### src/rtl/divu_seq_pkg.sv
// Shared definitions for the sequential unsigned divider: ALU Signal opcodes
// and the divider FSM state encoding.
package divu_seq_pkg;

  localparam logic [5:0] OP_SRL   = 6'd2;
  localparam logic [5:0] OP_MFHI  = 6'd16;
  localparam logic [5:0] OP_MFLO  = 6'd18;
  localparam logic [5:0] OP_MULTU = 6'd25;
  localparam logic [5:0] OP_DIVU  = 6'd27;
  localparam logic [5:0] OP_ADD   = 6'd32;
  localparam logic [5:0] OP_SUB   = 6'd34;
  localparam logic [5:0] OP_AND   = 6'd36;
  localparam logic [5:0] OP_OR    = 6'd37;
  localparam logic [5:0] OP_SLT   = 6'd42;

  typedef enum logic [1:0] {
    S_IDLE = 2'd0,
    S_BUSY = 2'd1,
    S_DONE = 2'd2
  } div_state_t;

endpackage

### src/rtl/divu_seq_div_step.sv
// One restoring-division step: shift {rem,quo} left, trial-subtract the
// divisor, keep the difference and set the quotient bit when it fits.
module divu_seq_div_step #(
  parameter int WIDTH = 32
) (
  input  logic [WIDTH-1:0] rem,
  input  logic [WIDTH-1:0] quo,
  input  logic [WIDTH-1:0] divisor,
  output logic [WIDTH-1:0] rem_nxt,
  output logic [WIDTH-1:0] quo_nxt
);

  logic [WIDTH-1:0] rem_sh;
  logic [WIDTH:0]   trial;
  logic             ge;

  assign rem_sh = {rem[WIDTH-2:0], quo[WIDTH-1]};
  assign trial  = {1'b0, rem_sh} - {1'b0, divisor};
  // A set bit shifted out of rem means the true shifted value is >= 2^WIDTH,
  // which always exceeds the divisor even if the 33-bit trial shows a borrow.
  assign ge      = rem[WIDTH-1] | ~trial[WIDTH];
  assign rem_nxt = ge ? trial[WIDTH-1:0] : rem_sh;
  assign quo_nxt = {quo[WIDTH-2:0], ge};

endmodule

### src/rtl/divu_seq.sv
// Multi-cycle unsigned divider for DIVU: one quotient bit per clock,
// result {remainder, quotient} delivered with a one-cycle done pulse.
module divu_seq
  import divu_seq_pkg::*;
#(
  parameter int         WIDTH = 32,
  parameter logic [5:0] DIVU  = OP_DIVU
) (
  input  logic               clk,
  input  logic               reset,
  input  logic [WIDTH-1:0]   dataA,
  input  logic [WIDTH-1:0]   dataB,
  input  logic [5:0]         Signal,
  input  logic               start,
  output logic               busy,
  output logic               done,
  output logic               divByZero,
  output logic [2*WIDTH-1:0] dataOut
);

  div_state_t       state;
  logic [4:0]       cnt;
  logic [WIDTH-1:0] rem, quo, divisor;
  logic [WIDTH-1:0] rem_nxt, quo_nxt;
  logic             accept;

  divu_seq_div_step #(.WIDTH(WIDTH)) u_step (
    .rem     (rem),
    .quo     (quo),
    .divisor (divisor),
    .rem_nxt (rem_nxt),
    .quo_nxt (quo_nxt)
  );

  assign accept = start && (Signal == DIVU);
  assign busy   = (state == S_BUSY);
  assign done   = (state == S_DONE);

  always_ff @(posedge clk or negedge reset) begin
    if (!reset) begin
      state     <= S_IDLE;
      cnt       <= '0;
      rem       <= '0;
      quo       <= '0;
      divisor   <= '0;
      divByZero <= 1'b0;
      dataOut   <= '0;
    end else begin
      case (state)
        S_IDLE: if (accept) begin
          divisor <= dataB;
          quo     <= dataA;
          rem     <= '0;
          cnt     <= '0;
          if (dataB == '0) begin
            // Zero divisor skips iteration: all-ones quotient, dividend as remainder.
            state     <= S_DONE;
            divByZero <= 1'b1;
            dataOut   <= {dataA, {WIDTH{1'b1}}};
          end else begin
            state     <= S_BUSY;
            divByZero <= 1'b0;
          end
        end
        S_BUSY: begin
          rem <= rem_nxt;
          quo <= quo_nxt;
          cnt <= cnt + 5'd1;
          if (cnt == 5'd31) begin
            state   <= S_DONE;
            dataOut <= {rem_nxt, quo_nxt};
          end
        end
        S_DONE:  state <= S_IDLE;
        default: state <= S_IDLE;
      endcase
    end
  end

endmodule

### config.mk
export PLATFORM = asap7
export DESIGN_NAME = divu_seq
export DESIGN_NICKNAME = d
export VERILOG_FILES = /design/src/rtl/divu_seq_pkg.sv /design/src/rtl/divu_seq_div_step.sv /design/src/rtl/divu_seq.sv
export SDC_FILE = /design/constraint.sdc
export NUM_CORES = 1
export LEC_CHECK = 0
export ABC_AREA = 1
export CAP_MARGIN = 0
export CORE_ASPECT_RATIO = 1.1
export CORE_MARGIN = 2
export CORE_UTILIZATION = 65
export CORNER = TC
export DETAILED_ROUTE_END_ITERATION = 6
export DONT_BUFFER_PORTS = 1
export GPL_ROUTABILITY_DRIVEN = 1
export GPL_TIMING_DRIVEN = 0
export PLACE_DENSITY = 0.85
export SLEW_MARGIN = 20
export SYNTH_ARGS = -nofsm -noshare
export SYNTH_HDL_FRONTEND = slang
export SYNTH_HIERARCHICAL = 1
export SYNTH_MINIMUM_KEEP_SIZE = 0
export SYNTH_SLANG_ARGS = --single-unit
### constraint.sdc
# times in ps, capacitances in fF
create_clock -name clk -period 540 [get_ports clk]
set_input_delay 27 -clock clk [delete_from_list [all_inputs] [get_ports clk]]
set_output_delay 27 -clock clk [all_outputs]
set_load 2 [all_outputs]
==> results of run 1 <==
area by class of cell:
cell class / instances / area (um^2)
Multi-Input combinational cell: 1070 / 112.2
Fill cell: 1364 / 65.13
Sequential cell: 168 / 63.69
Timing Repair Buffer: 253 / 19.68
Inverter: 271 / 11.91
Buffer: 112 / 9.579
Tie cell: 168 / 7.348
Tap cell: 134 / 3.907
Clock buffer: 18 / 3.441
Clock inverter: 14 / 2.027
power by group through the flow:
stage | Clock, W | Combinational (W) | Sequential, W
2_1_floorplan | 0 | 0.000821 | 0.000526
3_3_place_gp | 0 | 0.000902 | 0.000529
3_5_place_dp | 0 | 0.000917 | 0.000531
4_1_cts | 0.000304 | 0.00101 | 0.000523
5_1_grt | 0.000316 | 0.00107 | 0.000528
6_report | 0.000305 | 0.00103 | 0.000523
metrics by stage:
stage	util	setup slack [ps]	std cells
6_report	0.7821	20.32	2208
2_1_floorplan	-	80.63	1789
4_1_cts	0.7773	22.97	2204
3_5_place_dp	0.6980	25.71	1923
5_1_grt	0.7821	4.199	2208
3_3_place_gp	0.6980	32.93	1923
cells by family (layout without fill, tap and decap cells):
| group | Yosys count | after routing |
|---|---|---|
| compound gates | 409 | 409 |
| xor+xnor | 73 | 73 |
| fa+ha+maj | 3 | 3 |
| buf+inv | 383 | 668 |
| flops | 168 | 168 |
| other cells | 1 | 168 |
| simple gates | 585 | 585 |
cell usage after synthesis, types with 3 or more instances:
library cell and count:
NOR2x1 184, DFFASRHQNx1 168, OR3x1 32, NOR3x1 4
NAND3x1 69, BUFx3 10, INVx1 268, AND3x1 54
NAND2x1 194, AO32x1 9, BUFx12f 5, AO21x1 156
XNOR2x2 22, AOI22x1 3, BUFx4f 4, AND2x2 45
BUFx2 91, OAI21x1 133, AOI21x1 105, XOR2x2 51
tightest hold or removal path: cells and delay by family:
kind	cells	cell delay [ps]
compound gates	1	22
buf+inv	2	34
simple gates	2	27
sequential cells by signal, summed over array words and instances, names as in the netlist:
signal     flops
rem           32
quo           32
cnt            5
state          2
divisor       32
dataOut       64
divByZero      1
worst paths after layout:
kind                       cells past startpoint                      end  slack, ps              startpoint
setup / recovery                              17  dataOut[63]$_DFFE_PN0P_         20  divisor[0]$_DFFE_PN0P_
hold / removal                                 5  dataOut[49]$_DFFE_PN0P_          8               dataA[17]
setup reg to reg                              17  dataOut[63]$_DFFE_PN0P_         20  divisor[0]$_DFFE_PN0P_
hold reg to reg                                1    divByZero$_DFFE_PN0P_         58   divByZero$_DFFE_PN0P_
max in group asynchronous                      7      rem[29]$_DFFE_PN0P_        410                   reset
min in group asynchronous                      5  dataOut[27]$_DFFE_PN0P_         11                   reset
per-layer routing:
metal	global-route usage	vias up	wire (um)
M4	0.03042	116	545
M2	0.2451	8176	1415
M1	-	5795	-
M7	0	-	0
M6	0	0	0
M5	0.02594	2	139
M3	0.2728	1049	2519
==> results.py, run 1 <==
metrics = {
    "outcome": {
        "status": "finished, final reports clean",
    },
    "timing": {
        "relSlewSlack": 0.5817,
        "finalCriticalPeriod_ps": 519.7,
        "tightest_slew_ps": 133.8,
        "setup_viol": 0,
        "worst_hold_slack_ps": 8.024,
        "rsz0062_at_grt": "false",
        "final.setup_skew_ps": 6.910,
        "drv_slew": 0,
        "tns_ps": 0,
        "timing.fmax_mhz": 1924,
        "fin_crit_sh": 0.9624,
        "hold_viol_final": 0,
    },
    "logic_synthesis": {
        "synthCells": 1622,
        "synth-xor-area-share": 0.05930,
        "synth_top_area_frac": 0.3226,
        "ys_seq_elements": 168,
        "syn-mean-instance-area_um2": 0.1217,
        "async_reset_ff_frac": 1.000,
        "synth_cell_type_count": 30,
        "synth_ff_type": "DFFASRHQNx1",
        "synth_comb_area_leader": "simple AND/OR/NAND/NOR gates",
        "synth.area.top_cells": "DFFASRHQNx1, NAND2x1, NOR2x1, OAI21x1, AO21x1",
        "synth_simple_gate_area_frac": 0.2871,
        "ys_seq_area_frac": 0.3226,
        "syn-cell-area_um2": 197.4,
        "synth_compound_area_frac": 0.2196,
        "ys_warn_count": 33,
        "synthAdderAreaFrac": 0.002363,
        "yosys.area.top_type": "DFFASRHQNx1",
    },
    "layout": {
        "drive_gt1_frac": 0.2522,
        "final_nets": 2135,
        "diodes": 0,
        "finalInstanceArea_um2": 233.8,
        "area_growth_pct": 18.42,
        "final_cell_mix": "BUFx2, INVx1, NAND2x1",
        "final_common_cell": "BUFx2",
    },
    "clock_network": {
        "worstSkewPairLatency_ps": 88,
        "clk_root_buffer_cell": "BUFx4",
        "cts_buffers": 17,
        "clock-sinks": 168,
        "hold_buffers": 249,
        "clk_path_buf_depth": 2,
        "htreeDepth": 4,
        "cts_setup_buffers": 0,
        "clk_pin_slew_ps": 19,
        "tritoncts": "done",
    },
    "floorplan": {
        "fp.dieArea_um2": 459.3,
        "start_util": 0.6605,
        "die_w_um": 20.62,
        "ios": 140,
        "fp.coreArea_um2": 298.9,
        "rows": 67,
        "die_h_um": 22.28,
    },
    "route": {
        "totalWireLength_um": 4620,
        "routedWlPerCell_um": 2.092,
        "vias": 15138,
        "firstDrtPassIters": 4,
        "drtAntennaViolNets": 0,
        "drc": 0,
        "avgViaCountPerCell": 6.856,
        "first_iter_violations": 281,
    },
    "pwr": {
        "p_seq_frac": 0.282,
        "power.switching_w": 0.0008175,
        "swShare": 0.4408,
        "p_leak_nw": 174.4,
        "power_frac_clock": 0.165,
        "p_total_w": 0.001854,
        "ir_drop_mv": 6.670,
        "internal_power_w": 0.001037,
        "pwr-share-comb": 0.553,
        "power_density_nw_per_um2": 7932,
    },
    "global_route": {
        "grt_max_degree": 114,
        "grt_pass1_wl_um": 7185,
        "gr-usage-all-layers": 0.1195,
        "grt.overflow.total": 0,
        "grt_pass1_vias": 14002,
    },
    "place": {
        "place_congestion": 0.6273,
        "place_area_um2": 208.6,
        "io_buffers": 0,
        "dp_hpwl_um": 3598,
    },
    "critical_path": {
        "crit_family": "simple AND/OR/NAND/NOR gates",
        "crit_slowest_cell": "DFFASRHQNx1",
        "critPathKind": "reg -> reg",
        "start_kind": "register",
        "cp-end-kind": "register",
        "path_buf_inv": 4,
        "critPathMaxFanout": 10,
        "crit_arrival_ps": 586,
        "crit_required_ps": 606,
        "crit_chain": "INVx1 > INVx1 > NOR2x1 > FAx1 > INVx1 > OAI21x1 > NAND2x1 > AOI21x1 > OAI21x1 > NAND2x2 > BUFx4f > OAI21x1 > NAND2x1 > AND3x1 > AO21x1 > NAND3x1 > NAND2x1",
        "crit_path_max_incr_delay_ps": 64,
    },
    "run": {
        "max-cap-violations": 0,
    },
    "hold_path": {
        "min_path_type": "in -> reg",
    },
}
Power figures use the tool's default switching activity.
==> run 2, diff against run 1 <==
- CORE_MARGIN: 2 -> 2.5
==> run 2 against run 1 <==
  * Utilization is 0.83 points higher
  * First-iteration DRC count grew 38%
  * Sequential share of layout area about the same
  * Clock skew is 0.41 ps higher
  * Via count about the same
  * Non-clock buffer count did not move
  * Clock-buffer cell count grew 2
  * Sequential power about the same
  * Largest cell class unchanged
==> results.py, run 2 (synthesized netlist as in run 1, its figures left out) <==
metrics = {
    "global_route": {
        "gr-usage-all-layers": 0.1128,
        "grt_pass1_wl_um": 7290,
        "grt_pass1_vias": 14222,
        "grt_max_degree": 113,
        "grt.overflow.total": 0,
    },
    "critical_path": {
        "critPathMaxFanout": 10,
        "critPathKind": "reg -> reg",
        "crit_arrival_ps": 586,
        "cp-end-kind": "register",
        "crit_required_ps": 608,
        "start_kind": "register",
    },
    "pwr": {
        "power_density_nw_per_um2": 7999,
        "p_leak_nw": 174.0,
        "pwr-share-comb": 0.549,
        "power.switching_w": 0.0008191,
        "swShare": 0.4385,
        "internal_power_w": 0.001049,
        "p_seq_frac": 0.280,
        "power_frac_clock": 0.171,
        "ir_drop_mv": 5.602,
    },
    "clock_network": {
        "clk_root_buffer_cell": "BUFx4",
        "htreeDepth": 4,
        "worstSkewPairLatency_ps": 89,
        "clock-sinks": 168,
        "clk_pin_slew_ps": 19,
        "cts_setup_buffers": 0,
        "clk_path_buf_depth": 2,
        "cts_buffers": 17,
        "tritoncts": "done",
        "hold_buffers": 249,
    },
    "layout": {
        "final_cell_mix": "BUFx2, INVx1, NAND2x1",
        "final_core_util": 0.7904,
        "largest_reg_flops": 64,
        "largest-register": "dataOut",
        "finalInstanceArea_um2": 233.5,
        "drive_gt1_frac": 0.2522,
        "area_growth_pct": 18.28,
        "final_common_cell": "BUFx2",
        "stdcell_count": 2206,
        "final_nets": 2135,
        "diodes": 0,
    },
    "route": {
        "drtAntennaViolNets": 0,
        "first_iter_violations": 389,
        "vias": 15124,
        "totalWireLength_um": 4688,
        "firstDrtPassIters": 4,
        "drc": 0,
        "avgViaCountPerCell": 6.856,
        "routedWlPerCell_um": 2.125,
    },
    "timing": {
        "fin_crit_sh": 0.9598,
        "tns_ps": 0,
        "rsz0062_at_grt": "false",
        "drv_slew": 0,
        "tightest_slew_ps": 136.5,
        "timing.fmax_mhz": 1929,
        "final.setup_skew_ps": 7.321,
        "setup_viol": 0,
        "relSlewSlack": 0.5734,
        "finalCriticalPeriod_ps": 518.3,
        "hold_viol_final": 0,
    },
    "place": {
        "place_area_um2": 208.6,
        "dp_cells": 1921,
        "dp_hpwl_um": 3679,
        "io_buffers": 0,
        "place_congestion": 0.6245,
    },
    "floorplan": {
        "die_h_um": 23.28,
        "fp.dieArea_um2": 503.2,
        "rows": 66,
        "die_w_um": 21.62,
        "fp.coreArea_um2": 295.4,
        "start_util": 0.6683,
        "ios": 140,
    },
    "outcome": {
        "status": "finished, final reports clean",
    },
    "run": {
        "max-cap-violations": 0,
    },
    "hold_path": {
        "min_path_type": "in -> async",
    },
}
## run 2: changes by cell type in the layout (fill, tap and decap cells not counted), sizes merged
cell and delta:
INV -2, BUF +2
## run 2: final cells by class
type | count | area [um^2]
well taps | 132 | 3.849
tie cells | 168 | 7.348
clock buffers | 20 | 3.820
plain buffers | 112 | 9.579
multi-input cells | 1070 | 112.2
inverters | 271 | 11.91
repair buffers | 253 | 19.17
flip-flops and latches | 168 | 63.69
clock inverters | 12 | 1.939
fillers | 1416 | 61.91
## run 2: stage by stage
step           setup WS [ps]  power, W  hold slack (ps)
6_report               21.72  0.001868            5.718
5_1_grt                5.182  0.001931            2.074
4_1_cts                25.62  0.001856            4.603
3_5_place_dp           29.23  0.001451            12.62
3_3_place_gp           33.83  0.001433            14.04
2_1_floorplan          80.63  0.001346            5.837
## run 2: power groups by stage
stage / registers (W) / clock network, W / logic [W]
floorplan: 0.000526 / 0 / 0.000821
global placement: 0.000529 / 0 / 0.000905
detailed placement: 0.000531 / 0 / 0.000920
CTS: 0.000523 / 0.000318 / 0.00101
global route: 0.000529 / 0.000331 / 0.00107
finish: 0.000523 / 0.000319 / 0.00103
## run 2: final timing paths
kind                                        start                 endpoint  slack (ps)  cells after the start
max                        divisor[0]$_DFFE_PN0P_  dataOut[44]$_DFFE_PN0P_          22                     17
min                                         reset       quo[3]$_DFFE_PN0P_           6                      5
max reg2reg                divisor[0]$_DFFE_PN0P_  dataOut[44]$_DFFE_PN0P_          22                     17
min reg2reg                 divByZero$_DFFE_PN0P_    divByZero$_DFFE_PN0P_          60                      1
max in group asynchronous                   reset       rem[3]$_DFFE_PN0P_         365                      8
min in group clk                        dataA[18]  dataOut[50]$_DFFE_PN0P_           7                      5
## run 2: layer usage
metal,up-vias,global-route usage,wire length [um]
M2,8155,0.2314,1470
M1,5795,-,-
M5,0,0.02689,162
M6,0,0,0
M4,107,0.03297,559
M3,1067,0.2526,2496
M7,-,0,0
## run 2: critical path, cell delays in order, from the launching register on
cell and delay [ps]:
DFFASRHQNx1 63, INVx1 22, INVx1 20, NOR2x1 21, FAx1 43, INVx1 29
OAI21x1 31, NAND2x1 20, AOI21x1 27, OAI21x1 20, NAND2x2 33, BUFx4f 38
NOR2x1 17, AOI21x1 16, AND3x1 34, AO21x1 26, NAND3x1 13, NAND2x1 16
==> run 3, diff against run 2 <==
- BUFFER_PORTS_ARGS: not set -> -buffer_cell BUFx2_ASAP7_75t_R
- CORE_MARGIN: 2.5 -> not set
- CORE_UTILIZATION: 65 -> 61
- DONT_BUFFER_PORTS: 1 -> not set
- PLACE_DENSITY: 0.85 -> 0.84
==> run 3 against run 2 <==
  * Clock power fell by 7.8%
  * Register-to-register slack barely moved
  * Setup slack got worse by 0.10 ps
  * Via count fell by 0.46%
  * Wire length fell by 8.8%
  * Critical endpoint is now dataOut[63]$_DFFE_PN0P_
  * Power fell by 0.90%
  * Sequential power barely moved
  * Clock-buffer cell count fell by 3
  * Fmax barely moved
  * Utilization fell by 4.9 points
==> results.py, run 3 (synthesized netlist as in run 1, its figures left out) <==
metrics = {
    "global_route": {
        "gr-usage-all-layers": 0.1338,
        "grt.overflow.total": 0,
        "grt_max_degree": 55,
        "grt_pass1_vias": 14521,
        "grt_pass1_wl_um": 6916,
    },
    "floorplan": {
        "ios": 140,
        "fp.dieArea_um2": 399.7,
        "die_h_um": 20.87,
        "die_w_um": 19.15,
        "rows": 69,
        "fp.coreArea_um2": 318.9,
        "start_util": 0.6191,
    },
    "place": {
        "dp_slack_ps": 28.95,
        "place_congestion": 0.6285,
        "io_buffers": 139,
        "dp_hpwl_um": 3504,
    },
    "layout": {
        "diodes": 0,
        "drive_gt1_frac": 0.2677,
        "final_common_cell": "BUFx2",
        "final_cell_mix": "BUFx2, INVx1, NAND2x1",
        "final_nets": 2181,
        "area_growth_pct": 19.74,
        "largest-register": "dataOut",
        "largest_reg_flops": 64,
        "final_core_util": 0.7413,
    },
    "critical_path": {
        "crit_arrival_ps": 582,
        "crit_required_ps": 604,
        "cp-end-kind": "register",
        "critPathMaxFanout": 10,
        "reg2reg_to": "dataOut[63]$_DFFE_PN0P_",
        "crit_chain": "INVx1 > INVx1 > NOR2x1 > FAx1 > INVx1 > OAI21x1 > NAND2x1 > AOI21x1 > OAI21x1 > NAND2x2 > BUFx4f > OAI21x1 > NAND2x1 > AND3x1 > AO21x1 > NAND3x1 > NAND2x1",
        "start_kind": "register",
        "r2r_start": "divisor[0]$_DFFE_PN0P_",
        "critPathKind": "reg -> reg",
        "r2r_cells": 17,
        "crit_slowest_cell": "DFFASRHQNx1",
        "crit_path_max_incr_delay_ps": 62,
        "path_buf_inv": 4,
        "rrSetupSlack_ps": 22,
        "crit_cells": 17,
        "crit_family": "simple AND/OR/NAND/NOR gates",
    },
    "timing": {
        "tns_ps": 0,
        "final.setup_skew_ps": 6.891,
        "setup_slack_ps": 21.62,
        "rsz0062_at_grt": "false",
        "fin_crit_sh": 0.9600,
        "timing.fmax_mhz": 1929,
        "setup_viol": 0,
        "drv_slew": 0,
        "relSlewSlack": 0.4219,
        "tightest_slew_ps": 185.0,
        "hold_viol_final": 0,
        "finalCriticalPeriod_ps": 518.4,
    },
    "hold_path": {
        "hp-start": "dataA[9]",
        "hold_depth": 5,
        "min_to": "dataOut[41]$_DFFE_PN0P_",
        "min_path_type": "in -> reg",
    },
    "clock_network": {
        "clk_root_buffer_cell": "BUFx4",
        "cts-resized-gates": 0,
        "clk_path_buf_depth": 2,
        "tritoncts": "done",
        "hold_buffers": 157,
        "clock-sinks": 168,
        "clk_pin_slew_ps": 19,
        "cts_setup_buffers": 0,
        "worstSkewPairLatency_ps": 87,
        "htreeDepth": 4,
        "cts_buffers": 17,
    },
    "route": {
        "vias": 15054,
        "routedWlPerCell_um": 1.895,
        "totalWireLength_um": 4276,
        "firstDrtPassIters": 4,
        "drc": 0,
        "drtAntennaViolNets": 0,
        "first_iter_violations": 165,
        "avgViaCountPerCell": 6.673,
    },
    "pwr": {
        "p_leak_nw": 179.0,
        "ir_drop_mv": 3.165,
        "power_density_nw_per_um2": 7831,
    },
    "outcome": {
        "status": "finished, final reports clean",
    },
    "run": {
        "max-cap-violations": 0,
    },
}
[run 3: cell count changes in the layout (fill, tap and decap cells not counted), sizes merged]
cell     before  now
BUF         385  428
CKINVDC       3    1
INV         280  283
[run 3: area by class of cell]
class                      count  area, um^2
tie                          168       7.348
fill                        1630       82.51
timing repair buffer         299       22.85
inverter                     271       11.91
tap                          138       4.024
multi-input combinational   1070       112.2
clock inverter                13       1.429
buffer                       112       9.579
sequential                   168       63.69
clock buffer                  17       3.368
[run 3: worst max path at each step]
stage	to	startpoint
2_1_floorplan	dataOut[53]$_DFFE_PN0P_	divisor[0]$_DFFE_PN0P_
3_3_place_gp	dataOut[63]$_DFFE_PN0P_	divisor[0]$_DFFE_PN0P_
3_5_place_dp	dataOut[63]$_DFFE_PN0P_	divisor[0]$_DFFE_PN0P_
4_1_cts	dataOut[63]$_DFFE_PN0P_	divisor[0]$_DFFE_PN0P_
5_1_grt	dataOut[63]$_DFFE_PN0P_	divisor[0]$_DFFE_PN0P_
6_report	dataOut[63]$_DFFE_PN0P_	divisor[0]$_DFFE_PN0P_
[run 3: layer usage]
metal | track usage | up-vias | routed length (um)
M5 | 0.03002 | 0 | 131
M3 | 0.3077 | 947 | 2342
M4 | 0.02417 | 106 | 434
M6 | 0 | 0 | 0
M2 | 0.2837 | 8116 | 1369
M7 | 0 | - | 0
M1 | - | 5885 | -
[run 3: per-stage QoR]
stage / total power [W] / instance area [um^2] / cells / hold WS [ps]
after floorplan: 0.001346 / 204.7 / 1789 / 5.837
after global placement: 0.001512 / 218.9 / 2066 / 53.41
after detailed placement: 0.001531 / 220.2 / 2069 / 31.46
after CTS: 0.001850 / 236.4 / 2256 / 5.625
after global routing: 0.001915 / 236.4 / 2256 / 4.268
final: 0.001851 / 236.4 / 2256 / 7.164
[run 3: power by group]
part           leakage [nW]  total [W]  internal, W  switching [W]
Clock                  6.50   0.000294     0.000142       0.000152
Combinational           145    0.00103     0.000426       0.000608
Sequential             27.1   0.000523     0.000479      0.0000434
[run 3: worst register-to-register path, stage delays in order (launching register included)]
cell and delay (ps):
DFFASRHQNx1 62, INVx1 22, INVx1 21, NOR2x1 22, FAx1 43, INVx1 29
OAI21x1 31, NAND2x1 21, AOI21x1 26, OAI21x1 20, NAND2x2 34, BUFx4f 40
OAI21x1 17, NAND2x1 18, AND3x1 37, AO21x1 23, NAND3x1 13, NAND2x1 18
